**src/rtl/fifo_pkg.sv**
```systemverilog
// Shared FIFO constants: read-mode encodings and the default geometry used by
// both the single-clock and the dual-clock FIFO families.
package fifo_pkg;

  localparam int FIFO_MODE_STD  = 0;
  localparam int FIFO_MODE_FWFT = 1;

  localparam int FIFO_DEF_WIDTH          = 8;
  localparam int FIFO_DEF_DEPTH          = 16;
  localparam int FIFO_DEF_ADDR_PTR_WIDTH = 4;

endpackage

```
**src/rtl/fifo_mem.sv**
```systemverilog
// DEPTH x WIDTH simple dual-port storage: synchronous write, asynchronous read.
// Contents are deliberately not reset.
module fifo_mem #(
  parameter int WIDTH  = 8,
  parameter int DEPTH  = 16,
  parameter int ADDR_W = 4
) (
  input  logic              clk,
  input  logic              we,
  input  logic [ADDR_W-1:0] waddr,
  input  logic [WIDTH-1:0]  wdata,
  input  logic [ADDR_W-1:0] raddr,
  output logic [WIDTH-1:0]  rdata
);

  logic [WIDTH-1:0] mem [DEPTH];

  always_ff @(posedge clk) begin
    if (we) begin
      mem[waddr] <= wdata;
    end
  end

  assign rdata = mem[raddr];

endmodule

```
**src/rtl/sync_fifo_flags.sv**
```systemverilog
// Single-clock FIFO with registered occupancy count, almost-full/almost-empty
// flags, error pulses and selectable standard or first-word-fall-through reads.
module sync_fifo_flags
  import fifo_pkg::*;
#(
  parameter int WIDTH          = FIFO_DEF_WIDTH,
  parameter int DEPTH          = FIFO_DEF_DEPTH,
  parameter int ADDR_PTR_WIDTH = FIFO_DEF_ADDR_PTR_WIDTH,
  parameter int AF_LEVEL       = 12,
  parameter int AE_LEVEL       = 4,
  parameter int FWFT           = FIFO_MODE_STD
) (
  input  logic                    clk,
  input  logic                    rst,
  input  logic                    wr_en,
  input  logic [WIDTH-1:0]        w_data,
  input  logic                    rd_en,
  output logic [WIDTH-1:0]        r_data,
  output logic                    r_valid,
  output logic                    full,
  output logic                    empty,
  output logic                    almost_full,
  output logic                    almost_empty,
  output logic [ADDR_PTR_WIDTH:0] count,
  output logic                    wr_err,
  output logic                    rd_err
);

  localparam int PW = ADDR_PTR_WIDTH + 1;
  localparam logic [PW-1:0] DEPTH_C = PW'(DEPTH);
  localparam logic [PW-1:0] AF_C    = PW'(AF_LEVEL);
  localparam logic [PW-1:0] AE_C    = PW'(AE_LEVEL);
  localparam logic [PW-1:0] ONE_C   = PW'(1);

  if (DEPTH != 2 ** ADDR_PTR_WIDTH) begin : g_bad_depth
    $error("sync_fifo_flags: DEPTH must equal 2**ADDR_PTR_WIDTH");
  end
  if (DEPTH < 4) begin : g_small_depth
    $error("sync_fifo_flags: DEPTH must be at least 4");
  end
  if (!(AE_LEVEL >= 0 && AE_LEVEL < AF_LEVEL && AF_LEVEL <= DEPTH)) begin : g_bad_levels
    $error("sync_fifo_flags: need 0 <= AE_LEVEL < AF_LEVEL <= DEPTH");
  end
  if (FWFT != FIFO_MODE_STD && FWFT != FIFO_MODE_FWFT) begin : g_bad_mode
    $error("sync_fifo_flags: FWFT must be 0 or 1");
  end

  logic [PW-1:0]    wr_ptr, rd_ptr, count_q, count_next;
  logic             full_q, empty_q, af_q, ae_q;
  logic             wr_err_q, rd_err_q;
  logic             wr_ok, rd_ok;
  logic [WIDTH-1:0] mem_rdata;

  // Handshake: a write is taken on an edge where wr_en=1 and full=0; a read is
  // taken where rd_en=1 and empty=0. Both flags are the registered values seen
  // before the edge, so there is no bypass between the two sides.
  always_comb begin
    wr_ok      = wr_en && !full_q;
    rd_ok      = rd_en && !empty_q;
    count_next = count_q;
    case ({wr_ok, rd_ok})
      2'b10:   count_next = count_q + ONE_C;
      2'b01:   count_next = count_q - ONE_C;
      default: count_next = count_q;
    endcase
  end

  always_ff @(posedge clk) begin
    if (rst) begin
      wr_ptr   <= '0;
      rd_ptr   <= '0;
      count_q  <= '0;
      full_q   <= 1'b0;
      empty_q  <= 1'b1;
      af_q     <= 1'b0;
      ae_q     <= 1'b1;
      wr_err_q <= 1'b0;
      rd_err_q <= 1'b0;
    end else begin
      if (wr_ok) wr_ptr <= wr_ptr + ONE_C;
      if (rd_ok) rd_ptr <= rd_ptr + ONE_C;
      count_q  <= count_next;
      full_q   <= (count_next == DEPTH_C);
      empty_q  <= (count_next == '0);
      af_q     <= (count_next >= AF_C);
      ae_q     <= (count_next <= AE_C);
      wr_err_q <= wr_en && full_q;
      rd_err_q <= rd_en && empty_q;
    end
  end

  fifo_mem #(
    .WIDTH (WIDTH),
    .DEPTH (DEPTH),
    .ADDR_W(ADDR_PTR_WIDTH)
  ) u_mem (
    .clk  (clk),
    .we   (wr_ok),
    .waddr(wr_ptr[ADDR_PTR_WIDTH-1:0]),
    .wdata(w_data),
    .raddr(rd_ptr[ADDR_PTR_WIDTH-1:0]),
    .rdata(mem_rdata)
  );

  if (FWFT == FIFO_MODE_FWFT) begin : g_fwft
    // Head word is shown directly; masked while empty so stale memory never leaks.
    assign r_data  = empty_q ? '0 : mem_rdata;
    assign r_valid = !empty_q;
  end else begin : g_std
    logic [WIDTH-1:0] r_data_q;
    logic             r_valid_q;

    always_ff @(posedge clk) begin
      if (rst) begin
        r_data_q  <= '0;
        r_valid_q <= 1'b0;
      end else begin
        r_valid_q <= rd_ok;
        if (rd_ok) r_data_q <= mem_rdata;
      end
    end

    assign r_data  = r_data_q;
    assign r_valid = r_valid_q;
  end

  assign full         = full_q;
  assign empty        = empty_q;
  assign almost_full  = af_q;
  assign almost_empty = ae_q;
  assign count        = count_q;
  assign wr_err       = wr_err_q;
  assign rd_err       = rd_err_q;

endmodule

```
**config.mk**
```make
export PLATFORM = ihp-sg13g2
export DESIGN_NAME = sync_fifo_flags
export DESIGN_NICKNAME = d
export VERILOG_FILES = /design/src/rtl/fifo_pkg.sv /design/src/rtl/fifo_mem.sv /design/src/rtl/sync_fifo_flags.sv
export SDC_FILE = /design/constraint.sdc
export NUM_CORES = 1
export LEC_CHECK = 0
export BUFFER_PORTS_ARGS = -buffer_cell sg13g2_buf_2
export CAP_MARGIN = 30
export CORE_ASPECT_RATIO = 0.8
export CORE_MARGIN = 22
export CORE_UTILIZATION = 61
export DETAILED_ROUTE_END_ITERATION = 8
export MAX_ROUTING_LAYER = Metal4
export PLACE_DENSITY = 0.82
export SLEW_MARGIN = 20
export SYNTH_ARGS = -nofsm -noshare
export SYNTH_HDL_FRONTEND = slang
export SYNTH_SLANG_ARGS = --single-unit
```
**constraint.sdc**
```tcl
create_clock -name clk -period 1.45 [get_ports clk]
set_input_delay 0.29 -clock clk [delete_from_list [all_inputs] [get_ports clk]]
set_output_delay 0.29 -clock clk [all_outputs]
set_load 0.03 [all_outputs]
```
**ihp-sg13g2_excerpts/config.mk**
```make
# Some lines of ihp-sg13g2/config.mk
# The design's config.mk overrides what is set with ?=.
export DONT_USE_CELLS += \
sg13g2_lgcp_1 \
sg13g2_sighold \
sg13g2_slgcp_1 \
sg13g2_dfrbp_2
export MIN_ROUTING_LAYER    ?= Metal2
export MAX_ROUTING_LAYER    ?= Metal5
```
**ihp-sg13g2_excerpts/tech.lef**
```lef
# Some lines of ihp-sg13g2/lef/sg13g2_tech.lef
LAYER Metal1
  TYPE ROUTING ;
  DIRECTION HORIZONTAL ;
  PITCH 0.42 ;
  WIDTH 0.16 ;
END Metal1
LAYER Metal2
  TYPE ROUTING ;
  DIRECTION VERTICAL ;
  PITCH 0.48 ;
  WIDTH 0.20 ;
END Metal2
LAYER Metal3
  TYPE ROUTING ;
  DIRECTION HORIZONTAL ;
  PITCH 0.42 ;
  WIDTH 0.20 ;
END Metal3
LAYER Metal4
  TYPE ROUTING ;
  DIRECTION VERTICAL ;
  PITCH 0.48 ;
  WIDTH 0.20 ;
END Metal4
LAYER Metal5
  TYPE ROUTING ;
  DIRECTION HORIZONTAL ;
  PITCH 0.42 ;
  WIDTH 0.20 ;
END Metal5
# Some lines of ihp-sg13g2/lef/sg13g2_stdcell.lef
SITE CoreSite
  CLASS CORE ;
  SIZE 0.48 BY 3.78 ;
END CoreSite
```
**ihp-sg13g2_excerpts/setRC.tcl**
```tcl
# Some lines of ihp-sg13g2/setRC.tcl
# Resistance in kohm and capacitance in pF, per um of wire. Final timing uses extracted values instead.
set_layer_rc -layer Metal2 -resistance 2.53519E-03 -capacitance 1.69121E-04
set_layer_rc -layer Metal3 -resistance 1.54329E-03 -capacitance 1.82832E-04
set_layer_rc -layer Metal4 -resistance 6.31424E-04 -capacitance 1.66454E-04
set_layer_rc -layer Metal5 -resistance 6.84051E-04 -capacitance 8.57431E-05
set_wire_rc -signal -resistance 2.07259E-03 -capacitance 1.73072E-04
set_wire_rc -clock -resistance 2.48603E-03 -capacitance 1.44812E-04
```
**ihp-sg13g2_excerpts/cells.lib**
```liberty
/* Excerpt of the cell library that the flow read, with its values unchanged. It holds, for a
   selection of cell families, the type with the most instances after synthesis of the first run.
   Some cells of the worst setup path after synthesis of the first run are included. Some of that
   path's arcs have their delay table, in full. The other tables are samples, cut to their first
   index points. Everything else is left out. */
/* ihp-sg13g2/lib/sg13g2_stdcell_typ_1p20V_25C.lib */
library (sg13g2_stdcell_typ_1p20V_25C) {
  delay_model : table_lookup;
  capacitive_load_unit (1,pf);
  leakage_power_unit : "1pW";
  time_unit : "1ns";
  voltage_unit : "1V";
  input_threshold_pct_fall : 50;
  input_threshold_pct_rise : 50;
  nom_temperature : 25;
  nom_voltage : 1.2;
  output_threshold_pct_fall : 50;
  output_threshold_pct_rise : 50;
  slew_lower_threshold_pct_fall : 20;
  slew_lower_threshold_pct_rise : 20;
  slew_upper_threshold_pct_fall : 80;
  slew_upper_threshold_pct_rise : 80;
  operating_conditions (sg13g2_stdcell_typ_1p20V_25C) {
    process : 1;
    temperature : 25;
    voltage : 1.2;
  }
  power_lut_template (POWER_7x7ds1) {
    variable_1 : input_transition_time;
    variable_2 : total_output_net_capacitance;
  }
  lu_table_template (TIMING_DELAY_7x7ds1) {
    variable_1 : input_net_transition;
    variable_2 : total_output_net_capacitance;
  }
  power_lut_template (passive_POWER_7x1ds1) {
    variable_1 : input_transition_time;
  }
  cell (sg13g2_buf_1) {
    area : 7.2576;
    cell_leakage_power : 110.317;
    pin (X) {
      direction : "output";
      function : "A";
      max_capacitance : 0.3;
    }
    pin (A) {
      direction : "input";
      capacitance : 0.00226339;
    }
  }
  cell (sg13g2_buf_8) {
    area : 23.5872;
    pin (X) {
      direction : "output";
      function : "A";
      max_capacitance : 2.4;
      timing () {
        related_pin : "A";
        timing_sense : positive_unate;
        timing_type : combinational;
        cell_rise (TIMING_DELAY_7x7ds1) {
          index_1 ("0.0186, 0.0966, 0.174, 0.3294, 0.6408, 1.263, 2.5074");
          index_2 ("0.001, 0.1872, 0.312, 0.5184, 0.864, 1.44, 2.4");
          values ( \
            "0.0558704, 0.128711, 0.172578, 0.244419, 0.365035, 0.565099, 0.898737", \
            "0.0936785, 0.167695, 0.211413, 0.283443, 0.403843, 0.604508, 0.938082", \
            "0.118276, 0.194256, 0.23788, 0.309986, 0.430223, 0.630608, 0.964049", \
            "0.153844, 0.234287, 0.277558, 0.348997, 0.468887, 0.668695, 1.00243", \
            "0.202884, 0.292883, 0.335451, 0.406911, 0.526009, 0.725633, 1.05896", \
            "0.269509, 0.377137, 0.419155, 0.489546, 0.608051, 0.806617, 1.13888", \
            "0.359444, 0.487487, 0.536873, 0.606497, 0.725066, 0.923544, 1.25452" \
          );
        }
      }
    }
    pin (A) {
      direction : "input";
      capacitance : 0.00856578;
    }
  }
  cell (sg13g2_dfrbpq_1) {
    area : 48.9888;
    cell_leakage_power : 510.516;
    pin (Q) {
      direction : "output";
      function : "IQ";
      max_capacitance : 0.3;
    }
    pin (CLK) {
      direction : "input";
      capacitance : 0.00276968;
      internal_power () {
        rise_power (passive_POWER_7x1ds1) {
          index_1 ("0.0186, 0.0966, 0.174");
          values ( \
            "0.0110468, 0.0106605, 0.0106869" \
          );
        }
      }
    }
    pin (D) {
      direction : "input";
      capacitance : 0.00141962;
    }
    pin (RESET_B) {
      direction : "input";
      capacitance : 0.00508666;
    }
    ff (IQ,IQN) {
      clear : "RESET_B'";
      clocked_on : "CLK";
      next_state : "D";
    }
  }
  cell (sg13g2_mux2_1) {
    area : 18.144;
    cell_leakage_power : 246.339;
    pin (X) {
      direction : "output";
      function : "(!S*A0)+(S*A1)";
      max_capacitance : 0.3;
      internal_power () {
        related_pin : "S";
        rise_power (POWER_7x7ds1) {
          index_1 ("0.0186, 0.0966");
          index_2 ("0.001, 0.0234");
          values ( \
            "0.00907677, 0.00945737", \
            "0.00898543, 0.00934673" \
          );
        }
      }
    }
    pin (A0) {
      direction : "input";
      capacitance : 0.00278055;
    }
    pin (A1) {
      direction : "input";
      capacitance : 0.00288461;
    }
    pin (S) {
      direction : "input";
      capacitance : 0.00505031;
    }
  }
  cell (sg13g2_nand2_2) {
    area : 10.8864;
    pin (Y) {
      direction : "output";
      function : "!(A*B)";
      max_capacitance : 0.6;
      timing () {
        related_pin : "B";
        timing_sense : negative_unate;
        timing_type : combinational;
        cell_fall (TIMING_DELAY_7x7ds1) {
          index_1 ("0.0186, 0.0966, 0.174, 0.3294, 0.6408, 1.263, 2.5074");
          index_2 ("0.001, 0.0468, 0.078, 0.1296, 0.216, 0.36, 0.6");
          values ( \
            "0.0335398, 0.133185, 0.199677, 0.309473, 0.493418, 0.799786, 1.31017", \
            "0.0573555, 0.170153, 0.237361, 0.347459, 0.53152, 0.838136, 1.34871", \
            "0.0707263, 0.201703, 0.271956, 0.383336, 0.567648, 0.874229, 1.38559", \
            "0.0874377, 0.253501, 0.332187, 0.450887, 0.638709, 0.946017, 1.45676", \
            "0.109149, 0.33448, 0.431088, 0.567201, 0.771483, 1.08904, 1.60204", \
            "0.141235, 0.454795, 0.580609, 0.752435, 0.993675, 1.34648, 1.8855", \
            "0.190172, 0.620193, 0.797667, 1.02807, 1.33693, 1.76615, 2.37824" \
          );
        }
      }
    }
    pin (A) {
      direction : "input";
      capacitance : 0.00559162;
    }
    pin (B) {
      direction : "input";
      capacitance : 0.00571313;
    }
  }
  cell (sg13g2_nor2_1) {
    area : 7.2576;
    cell_leakage_power : 82.9235;
    pin (Y) {
      direction : "output";
      function : "!(A+B)";
      max_capacitance : 0.3;
    }
    pin (A) {
      direction : "input";
      capacitance : 0.00304068;
    }
    pin (B) {
      direction : "input";
      capacitance : 0.00291906;
    }
  }
  cell (sg13g2_nor2b_2) {
    area : 12.7008;
    pin (Y) {
      direction : "output";
      function : "!(A+!B_N)";
      max_capacitance : 0.6;
      timing () {
        related_pin : "B_N";
        timing_sense : positive_unate;
        timing_type : combinational;
        cell_rise (TIMING_DELAY_7x7ds1) {
          index_1 ("0.0186, 0.0966, 0.174, 0.3294, 0.6408, 1.263, 2.5074");
          index_2 ("0.001, 0.0468, 0.078, 0.1296, 0.216, 0.36, 0.6");
          values ( \
            "0.0785573, 0.213982, 0.30378, 0.452294, 0.700361, 1.11411, 1.80351", \
            "0.116584, 0.252127, 0.34221, 0.490906, 0.739416, 1.15316, 1.84362", \
            "0.14183, 0.278166, 0.368214, 0.51686, 0.765546, 1.17908, 1.86885", \
            "0.178896, 0.316831, 0.406917, 0.555457, 0.803968, 1.21797, 1.90772", \
            "0.230183, 0.372619, 0.462722, 0.611102, 0.859727, 1.27363, 1.96328", \
            "0.299348, 0.451771, 0.541562, 0.690273, 0.938432, 1.35275, 2.04218", \
            "0.39223, 0.563752, 0.653312, 0.801278, 1.05065, 1.46385, 2.15312" \
          );
        }
      }
    }
    pin (A) {
      direction : "input";
      capacitance : 0.00567165;
    }
    pin (B_N) {
      direction : "input";
      capacitance : 0.00268047;
    }
  }
}
```
Word level (Yosys, flattened, before mapping) --
Memory sizes are Yosys's and may differ from the RTL's. A register that Yosys moved wholly into a read port is not among the register bits. Index checks and enable logic that the tools add are counted.
Word-level totals: RAM bits 128, memories 1, word-level logic and storage cells 30, register bits after elaboration 22, input port bits 12
Memories:
- u_mem.mem | words 16, width 8, rd ports 1, clocked after memory_dff 1, wr ports 1, line fifo_mem.sv:16 | logic [WIDTH-1:0] mem [DEPTH];
Cells by class: order comparisons 2, reductions and logical operators 7, mux-type cells 3, equality and inequality tests 3, $add $sub $neg 4
Operator list (number):
- 5-bit by 1-bit adder with 5-bit output, second input constant | 3
- 5-bit one-hot mux with 2 select lines | 1
- 5-bit == test, second input constant | 1
- 5-bit by 4-bit >= comparator with 1-bit output, second input constant | 1
- 5-bit by 3-bit less-or-equal comparator with 1-bit output, second input constant | 1
- 5-bit logical NOT | 1
- 5-bit by 1-bit subtractor with 5-bit output, second input constant | 1
- 1-bit logical AND | 4
- 2-bit by 1-bit == test with 1-bit output, second input constant | 1
- 2-bit == test, second input constant | 1
- 1-bit logical NOT | 2
- 1-bit 2-to-1 mux | 2

Depth between registers and ports, before layout --
Gate-level depths: netlist of the first run.
depth in word-level cells 5, depth in mapped cells 7, gate-level depth less buffers 5

Cells and area by module --
A second synthesis of the first run with hierarchy kept.
Second synthesis, totals: cell total of the unflattened synthesis 529, area total of the unflattened synthesis 13413.2 µm²
By module, submodules not included:
- fifo_mem | cells each 386, area each 10922.1 µm², instances 1, seq. area each 6270.6 µm²
- sync_fifo_flags | cells each 143, area each 2491.1 µm², instances 1, seq. area each 1371.7 µm²

Worst setup path after synthesis of the first run --
No wires, ideal clock.
kind in2reg, start in wr_en, end mem u_mem.mem[4][0], setup time 0.122 ns, path slack 0.350 ns, data required time 1.328 ns, arrival 0.978 ns, buffers on the path 2, stages 6, cells stage by stage nor2b_2 > buf_8 > nand2_2 > nor4_2 > buf_8 > mux2_1
On the way: word-level cells in the longest chain between the ends 3
RTL lines:
- start, declared | line sync_fifo_flags.sv:15 | input logic wr_en,
- 1-bit logical AND | line sync_fifo_flags.sv:58 | wr_ok = wr_en && !full_q;
- 1-bit 2-to-1 mux | line fifo_mem.sv:19 | if (we) begin
- 1-bit 2-to-1 mux (not written as such) | line fifo_mem.sv:20 | mem[waddr] <= wdata;
- end, declared | line fifo_mem.sv:16
No other way between the ends.

Worst setup path in the final report of the first run --
start reg full_q (netlist: full), end mem u_mem.mem[2][3]
On the way: word-level cells in the longest chain between the ends 4
RTL lines:
- start, declared | line sync_fifo_flags.sv:49 | logic full_q, empty_q, af_q, ae_q;
- start signal, assigned | line sync_fifo_flags.sv:83 | full_q <= (count_next == DEPTH_C);
- 1-bit logical NOT | line sync_fifo_flags.sv:58
- 1-bit logical AND | line sync_fifo_flags.sv:58
- 1-bit 2-to-1 mux | line fifo_mem.sv:19
- 1-bit 2-to-1 mux (not written as such) | line fifo_mem.sv:20
No other way between the ends.

Cells and area after synthesis of the first run, for the excerpt's cell types --
Instances and area:
- dfrbpq_1 | number 156, total area 7642.3 µm²
- mux2_1 | number 140, total area 2540.2 µm²
- nor2_1 | number 29, total area 210.5 µm²
- buf_1 | number 19, total area 137.9 µm²
- buf_8 | number 17, total area 401.0 µm²
- nand2_2 | number 2, total area 21.8 µm²
- nor2b_2 | number 1, total area 12.7 µm²
- other types (28) | number 192, total area 2735.9 µm²
- total | number 556, total area 13702.1 µm²

Slew, load and delay along the worst setup path after synthesis of the first run --
No wires, ideal clock.
Start of the path: kind in2reg, input arrival 0.2900 ns
Arc by arc:
- nor2b_2 | pins B_N->Y, edge in and out rise->rise, slew at the input 0.0000 ns, fanout 3, load capacitance 0.0149 pF, cell delay 0.1106 ns, arrival at the output 0.4006 ns
- buf_8 | pins A->X, edge in and out rise->rise, slew at the input 0.0951 ns, fanout 10, load capacitance 0.0384 pF, cell delay 0.1078 ns, arrival at the output 0.5084 ns
- nand2_2 | pins B->Y, edge in and out rise->fall, slew at the input 0.0356 ns, fanout 3, load capacitance 0.0165 pF, cell delay 0.0734 ns, arrival at the output 0.5819 ns
- nor4_2 | pins D->Y, edge in and out fall->rise, slew at the input 0.0676 ns, fanout 1, load capacitance 0.0087 pF, cell delay 0.1244 ns, arrival at the output 0.7063 ns
- buf_8 | pins A->X, edge in and out rise->rise, slew at the input 0.1381 ns, fanout 8, load capacitance 0.0408 pF, cell delay 0.1229 ns, arrival at the output 0.8292 ns
- mux2_1 | pins S->X, edge in and out rise->fall, slew at the input 0.0387 ns, fanout 1, load capacitance 0.0014 pF, cell delay 0.1485 ns, arrival at the output 0.9776 ns
At the end point: arrival 0.9776 ns, data required time 1.3280 ns, path slack 0.3503 ns

==> results of run 1 <==
[registers in the layout (all words and copies together), names as in the netlist]
register,count
wr_ptr,4
rd_ptr,4
full,1
wr_err,1
almost_full,1
count,5
rd_err,1
u_mem.mem,128
r_valid,1
almost_empty,1
empty,1
r_data,8
[logic make-up after synthesis]
logic type,after synthesis
compound gates,31
simple gates,123
other cells,1
mux,166
buf+inv,65
flops,156
xor+xnor,14
[per-layer routing]
metal	wire, um	vias to the layer above	share of wire [%]	GRT usage [%]
Metal5	0	-	0	-
Metal3	10600	83	44	14.1
Metal1	-	2453	-	-
Metal2	12600	2232	53	22.0
Metal4	758	0	3.2	0.495
[final timing paths]
kind         start               to  slack (ns)  cells past startpoint
max           full  u_mem.mem[2][3]        0.23                      5
min          wr_en           wr_err        0.11                      3
max reg2reg   full  u_mem.mem[2][3]        0.23                      5
min reg2reg  empty           rd_err        0.30                      1
[metrics by stage]
| stage | hold WS, ns | instance area [um2] | power (W) | worst slack, ns |
|---|---|---|---|---|
| 4_1_cts | 0.0755 | 16400 | 0.0128 | 0.214 |
| 3_5_place_dp | 0.286 | 14900 | 0.00810 | 0.101 |
| 5_1_grt | 0.0818 | 16400 | 0.0132 | 0.130 |
| 3_3_place_gp | 0.274 | 14900 | 0.00805 | 0.153 |
| 2_1_floorplan | 0.297 | 14800 | 0.00784 | 0.350 |
| 6_report | 0.106 | 16400 | 0.0128 | 0.234 |
[layout make-up]
type | count | share of cell area (%)
tie | 156 | 6.89
multi-input combinational | 334 | 31.6
clock buffer | 49 | 9.16
sequential | 156 | 46.5
timing repair buffer | 100 | 5.49
inverter | 5 | 0.166
clock inverter | 4 | 0.133
[worst max-delay path, delay by kind of cell (launching register included)]
kind                   cells  cell delay, ns
and+or+nand+nor            3            0.49
muxes                      1            0.20
DFF                        1            0.22
buffers and inverters      1            0.18
[placed cells by master (no fill, tap or decap), types with 11 or more instances in the layout]
| cell type | n |
|---|---|
| nand3_1 | 14 |
| nand2_1 | 18 |
| buf_1 | 44 |
| buf_4 | 11 |
| nand2b_1 | 18 |
| mux2_1 | 140 |
| tiehi | 156 |
| o21ai_1 | 13 |
| dfrbpq_1 | 156 |
| buf_8 | 34 |
| buf_16 | 16 |
| buf_2 | 44 |
| mux4_1 | 26 |
| nor2_1 | 29 |
[report_power, final]
group          internal (W)  switching (W)
Combinational      0.000731       0.000578
Sequential          0.00656       0.000224
Clock               0.00328        0.00144
Total                0.0106        0.00224
==> impl_metrics.toml, run 1 <==
[outcome]
status = "finished with violations"
violations = "max-fanout violations"

[synth]
synth_cell_types = 35
synth_seq_cells = 156
ys_seq_area_share_pct = 55.8
synthCells = 556
yosys_warnings = 1
netlist_top_cells_count = "dfrbpq_1 (156), mux2_1 (140), nor2_1 (29)"
synth-compound-area-share_pct = 2.30
synthXorXnorAreaFrac_pct = 1.48
synth.most_common_cell = "dfrbpq_1"
synth_top_area_share_pct = 55.8
netlist_area_um2 = 13700
ys.flop_type = "dfrbpq_1"
synth_top_cell_by_area = "dfrbpq_1"
synthTopCellsByArea = "dfrbpq_1 (56%), mux2_1 (19%), mux4_1 (7.2%), buf_8 (2.9%), nor2_1 (1.5%)"
avgSynthCellArea_um2 = 24.6
synth_comb_area_leader = "multiplexers"
yosys.area_share.simple_pct = 8.34
synthMuxAreaShare_pct = 25.8

[sta]
min_period_over_period_pct = 83.8
max_freq_mhz = 823
drv_fanout = 1
rsz0062_at_grt = "no"
setup_viol = 0
hold_viol = 0
tns_ns = 0
final.min_clock_period_ns = 1.22
drv_slew = 0
maxSlewHeadroom_pct = 81.7
clock_skew_ns = 0.00502
worst_pin_slew_ns = 0.460

[min_path]
hp-class = "in2reg"

[setup_path]
critPathSlowestCell = "dfrbpq_1"
cp-end-kind = "register"
path_max_fanout = 8
cp.required_ns = 1.69
max_stage_delay_ns = 0.22
path_cells = "nand2b_2 -> nor3_2 -> nor2b_1 -> buf_4 -> mux2_1"
critPathArrivalTime_ns = 1.46
crit_path_start_kind = "register"
critPathKind = "reg2reg"

[route]
drtIter0Drc = 197
drc = 0
wire_per_inst_um = 29.8
drtPass1Iterations = 4
vias = 4768
via_per_inst = 5.93
routed_wl_mm = 24.0
final_antenna_net_count = 0

[floorplan]
dieHeight_um = 178
die_w_um = 212
die_area_um2 = 37700
ios = 32
start_util_pct = 62.0
nWellTaps = 0
core_area_um2 = 22100
core.rowCount = 35

[place]
io_buffer_count = 31
dp_hpwl_mm = 17.0
place.gp.congestion = 0.594
dp_cells = 751

[clocking]
path_clk_slew_ns = 0.03
clock_sinks = 156
holdBufCountCts = 0
cts_root_buf = "buf_8"
cts_setup_buffers = 0
htreeDepth = 5
cts_tree = "done"
cts_resized = 0
cts_buffers = 49
clockBufferDepth = 3
clkLatencyLatePin_ns = 0.37

[pwr]
power_leakage_nw = 478
irDropWorstVdd_v = 0.00720
powerDensity_nw_per_um2 = 780

[cells_and_area]
postLayoutCoreUtil_pct = 74.3
nets = 814
n_fill_cell = 860
stdcell_count = 804
layout-drive-gt1-share_pct = 14.9
n_antenna_cell = 0
multi_input_area_um2 = 5190
regArea_um2 = 7640
area_growth_pct = 19.8

[global_routing]
antenna_found_initial = 0
overflow = 0
grt_max_degree = 17
grt_usage_pct = 12.4
grt_pass1_wl_mm = 37.7
grt_pass1_vias = 5247

[run]
cap_viol_max_count = 0
Note: power is estimated with default switching activity, not from simulation.
==> run 2: changes to the inputs <==
==> constraint.sdc (replaced) <==
create_clock -name clk -period 1.14 [get_ports clk]
set_input_delay 0.228 -clock clk [delete_from_list [all_inputs] [get_ports clk]]
set_output_delay 0.228 -clock clk [all_outputs]
set_load 0.03 [all_outputs]
==> impl_metrics.toml, run 2 (synthesized netlist as in run 1, its figures left out) <==
[cells_and_area]
n_antenna_cell = 0
stdcell_count = 832
nets = 842
layout-drive-gt1-share_pct = 19.4
final_common_cell = "tiehi"
postLayoutCoreUtil_pct = 77.2
area_growth_pct = 24.5
layout_common_cells = "tiehi (156), dfrbpq_1 (150), mux2_1 (140)"
top_register = "u_mem.mem"
largest_reg_flops = 128

[route]
vias = 4873
drtPass1Iterations = 4
final_antenna_net_count = 0
drtIter0Drc = 193
routed_wl_mm = 24.7
metal4_length_um = 708
dr_wl_metal3_mm = 10.9
wire_per_inst_um = 29.7
via_per_inst = 5.86
drc = 0
metal2_length_mm = 13.1

[setup_path]
worst_r2r_startpoint = "rd_ptr[0]"
cp.required_ns = 1.38
crit_family = "simple AND/OR/NAND/NOR gates"
reg2reg_slack_ns = 0.03
cp-end-kind = "register"
critPathKind = "reg2reg"
r2r-end = "r_data[7]"
path_cells = "buf_8 -> buf_2 -> mux4_1 -> or2_1 -> nand4_1 -> nand3_1"
crit_buf_inv = 2
critPathSlowestCell = "mux4_1"
worstSetupPathDepth = 6
crit_path_start_kind = "register"
critPathArrivalTime_ns = 1.35
path_max_fanout = 8
reg2regPathDepth = 6
max_stage_delay_ns = 0.25

[global_routing]
antenna_found_initial = 0
grt_pass1_wl_mm = 38.1
grt_max_degree = 17
grt_usage_pct = 12.5
overflow = 0
grt_pass1_vias = 5285

[outcome]
status = "finished with violations"
violations = "max-fanout violations"

[clocking]
clock_sinks = 156
cts_tree = "done"
clockBufferDepth = 3
clkLatencyLatePin_ns = 0.37
htreeDepth = 5
cts_root_buf = "buf_8"
cts_buffers = 49
path_clk_slew_ns = 0.03

[floorplan]
die_area_um2 = 37700
ios = 32
nWellTaps = 0
dieHeight_um = 178
core.rowCount = 35
start_util_pct = 62.0
die_w_um = 212
core_area_um2 = 22100

[sta]
max_freq_mhz = 902
hold_viol = 0
timing.final.ws_setup_ns = 0.0312
drv_slew = 0
setup_viol = 0
rsz0062_at_grt = "yes"
final.min_clock_period_ns = 1.11
drv_fanout = 1
clock_skew_ns = 0.0151
min_period_over_period_pct = 97.3
worst_pin_slew_ns = 0.220
maxSlewHeadroom_pct = 91.2

[min_path]
worstHoldStart = "rst"
min_to = "rd_ptr[2]"
hold_depth = 2
hp-class = "in2reg"

[pwr]
irDropWorstVdd_v = 0.00928
power_w = 0.0164
powerDensity_nw_per_um2 = 963
power_leakage_nw = 462

[run]
cap_viol_max_count = 0

[place]
preCtsSetupSlack_ns = -0.105
dp_cells = 769
io_buffer_count = 31
place.gp.congestion = 0.619
dp_hpwl_mm = 17.1
==> run 2: cell types whose count changed in the layout (fill, tap and decap cells not counted), moves of 3 or more <==
| cell | delta |
|---|---|
| buf_1 | +5 |
| nand2b_2 | +4 |
| nor2_1 | -3 |
| nor2b_2 | +3 |
| dfrbpq_2 | +6 |
| nand2b_1 | -4 |
| nor2_2 | +3 |
| buf_8 | +21 |
| nor2b_1 | -3 |
| dfrbpq_1 | -6 |
==> run 2: final cells by class <==
| type | instances | area, um2 |
|---|---|---|
| Inverter | 5 | 27.2 |
| Fill cell | 792 | 5030 |
| Multi-Input combinational cell | 334 | 5260 |
| Clock buffer | 49 | 1500 |
| Timing Repair Buffer | 128 | 1460 |
| Tie cell | 156 | 1130 |
| Sequential cell | 156 | 7650 |
| Clock inverter | 4 | 21.8 |
==> run 2: stage by stage <==
step                TNS (ns)  hold WS (ns)  cell area, um2
CTS                        0        0.0110           16800
finish                     0        0.0432           17100
detailed placement     -2.35         0.280           15300
floorplan                  0         0.297           14800
global route          -0.152       0.00283           17100
global placement      -0.559         0.274           15300
==> run 2: power by group <==
group	internal [W]	switching, W
combinational	0.00103	0.000783
sequential	0.00835	0.000282
clock	0.00417	0.00183
==> run 2: what timing repair did <==
item | in CTS | in global routing
pin swaps | 0 | 6
hold endpoints to repair | 0 | 1
setup endpoints to repair | 8 | 99
hold buffers | 0 | 1
resized for setup | 6 | 35
setup buffers | 0 | 9
==> run 2: how the worst max path moves through the flow <==
stage                     slack, ns       from          endpoint
after CTS                     0.009       full              full
after global placement        -0.05      wr_en             empty
after detailed placement      -0.11      wr_en             empty
after floorplan                0.07       full  u_mem.mem[15][0]
after global routing          -0.03   count[0]          count[3]
final                          0.03  rd_ptr[0]         r_data[7]
==> run 2: worst register-to-register path: cells and delay by family (launching register included) <==
| kind | cells | stage delay [ns] |
|---|---|---|
| multiplexers | 1 | 0.25 |
| buffers and inverters | 2 | 0.20 |
| AND/OR/NAND/NOR | 3 | 0.31 |
| flip-flops | 1 | 0.23 |
==> run 2: per-layer routing <==
| metal | vias to the layer above | global-route usage [%] | share of wire (%) |
|---|---|---|---|
| Metal1 | 2506 | - | - |
| Metal3 | 105 | 14.4 | 44 |
| Metal2 | 2262 | 22.1 | 53 |
| Metal5 | - | - | 0 |
| Metal4 | 0 | 0.399 | 2.9 |
==> run 3: changes to the inputs <==
--- a/config.mk
+++ b/config.mk
@@ -7,12 +7,11 @@
 export LEC_CHECK = 0
 export BUFFER_PORTS_ARGS = -buffer_cell sg13g2_buf_2
 export CAP_MARGIN = 30
-export CORE_ASPECT_RATIO = 0.8
+export CORE_ASPECT_RATIO = 0.5
 export CORE_MARGIN = 22
-export CORE_UTILIZATION = 61
+export CORE_UTILIZATION = 40
 export DETAILED_ROUTE_END_ITERATION = 8
 export MAX_ROUTING_LAYER = Metal4
-export PLACE_DENSITY = 0.82
 export SLEW_MARGIN = 20
 export SYNTH_ARGS = -nofsm -noshare
 export SYNTH_HDL_FRONTEND = slang
==> impl_metrics.toml, run 3 (synthesized netlist as in run 1, its figures left out) <==
[cells_and_area]
n_fill_cell = 1795
stdcell_count = 842
final_common_cell = "tiehi"
layout_common_cells = "tiehi (156), dfrbpq_1 (152), mux2_1 (140)"
finalInstanceArea_um2 = 17100
largest_reg_flops = 128
area_growth_pct = 24.9
nets = 852
n_antenna_cell = 0
top_register = "u_mem.mem"
layout-drive-gt1-share_pct = 19.0

[route]
drtIter0Drc = 146
drtPass1Iterations = 4
wire_per_inst_um = 28.5
via_per_inst = 5.65
vias = 4758
routed_wl_mm = 24.0
drc = 0
final_antenna_net_count = 0

[clocking]
clkLatencyLatePin_ns = 0.37
cts_buffers = 49
htreeDepth = 5
cts_root_buf = "buf_8"
clockBufferDepth = 3
cts_tree = "done"
clock_sinks = 156
path_clk_slew_ns = 0.03

[setup_path]
critPathKind = "reg2reg"
worst_r2r_startpoint = "full"
reg2reg_slack_ns = 0.04
crit_path_start_kind = "register"
critPathArrivalTime_ns = 1.34
cp.required_ns = 1.38
cp-end-kind = "register"
path_max_fanout = 4
r2r-end = "u_mem.mem[4][2]"
reg2regPathDepth = 5

[min_path]
min_to = "wr_err"
hold_depth = 4
hp-class = "in2reg"
worstHoldStart = "wr_en"

[floorplan]
die_area_um2 = 53500
dieHeight_um = 175
die_w_um = 306
nWellTaps = 0
start_util_pct = 40.8
core.rowCount = 34
core_area_um2 = 33600
ios = 32

[sta]
max_freq_mhz = 913
maxSlewHeadroom_pct = 91.4
timing.final.ws_setup_ns = 0.0442
setup_viol = 0
drv_slew = 0
hold_viol = 0
min_period_over_period_pct = 96.1
rsz0062_at_grt = "yes"
drv_fanout = 1
tns_ns = 0
clock_skew_ns = 0.00612
final.min_clock_period_ns = 1.10
worst_pin_slew_ns = 0.216

[place]
placed_area_um2 = 15400
io_buffer_count = 31
dp_cells = 782
place.gp.congestion = 0.556
preCtsSetupSlack_ns = -0.107
dp_hpwl_mm = 17.3

[global_routing]
grt_max_degree = 17
grt_usage_pct = 8.36
grt_pass1_vias = 5298
overflow = 0
grt_pass1_wl_mm = 37.0
antenna_found_initial = 0

[pwr]
irDropWorstVdd_v = 0.0210
powerDensity_nw_per_um2 = 959
power_leakage_nw = 1160

[run]
cap_viol_max_count = 0

[outcome]
violations = "max-fanout violations"
status = "finished with violations"
## run 3: cell types whose count changed in the layout (fill, tap and decap cells not counted), moves of 2 or more
| cell | change |
|---|---|
| dfrbpq_2 | -2 |
| nand2b_2 | -4 |
| nand2b_1 | +4 |
| nor2_2 | +2 |
| buf_2 | +5 |
| dfrbpq_1 | +2 |
| nor2_1 | -2 |
| buf_1 | +7 |
## run 3: critical path, cell delays in order (launching register included)
cell and delay [ns]:
dfrbpq_2 0.19, nor2b_2 0.12, nand2_2 0.11, nor4_2 0.18, buf_4 0.19, mux2_1 0.17
## run 3: through the flow
stage	hold WS, ns	utilization (%)	total power, W
6_report	0.0828	50.9	0.0164
2_1_floorplan	0.297	-	0.00998
5_1_grt	0.0573	50.9	0.0169
3_3_place_gp	0.274	45.9	0.0104
4_1_cts	0.0550	50.5	0.0164
3_5_place_dp	0.279	45.9	0.0104
## run 3: how the worst max path moves through the flow
stage	startpoint	endpoint	slack [ns]	depth (start not counted)
after floorplan	full	u_mem.mem[15][0]	0.07	6
after global routing	full	u_mem.mem[7][2]	-0.01	7
after global placement	wr_en	u_mem.mem[11][6]	-0.10	7
after CTS	wr_ptr[1]	u_mem.mem[11][2]	0.03	5
final	full	u_mem.mem[4][2]	0.04	5
after detailed placement	wr_en	u_mem.mem[11][2]	-0.11	7
## run 3: area by class of cell
cell class              instances  area (um2)  area share, %
repair buffers                138        1520           8.90
inverters                       5        27.2          0.159
tie cells                     156        1130           6.62
flip-flops and latches        156        7650           44.7
clock buffers                  49        1500           8.79
clock inverters                 4        21.8          0.127
multi-input cells             334        5250           30.7
## run 3: what timing repair did
action,in CTS,in global routing
setup buffers,0,6
hold endpoints to repair,1,0
endpoints found under the setup margin,8,40
pin swaps,0,7
hold buffers,1,0
gates resized for setup,1,20
## run 3: where the power goes
group / total [W] / switching [W] / internal, W
registers: 0.00860 / 0.000258 / 0.00835
clock network: 0.00603 / 0.00186 / 0.00417
logic: 0.00178 / 0.000754 / 0.00102
total: 0.0164 / 0.00287 / 0.0135
## run 3: routing by layer
layer   track usage [%]  wire length [um]
Metal2             14.1             12400
Metal3             10.4             11300
Metal4                0               318
Metal5                -                 0
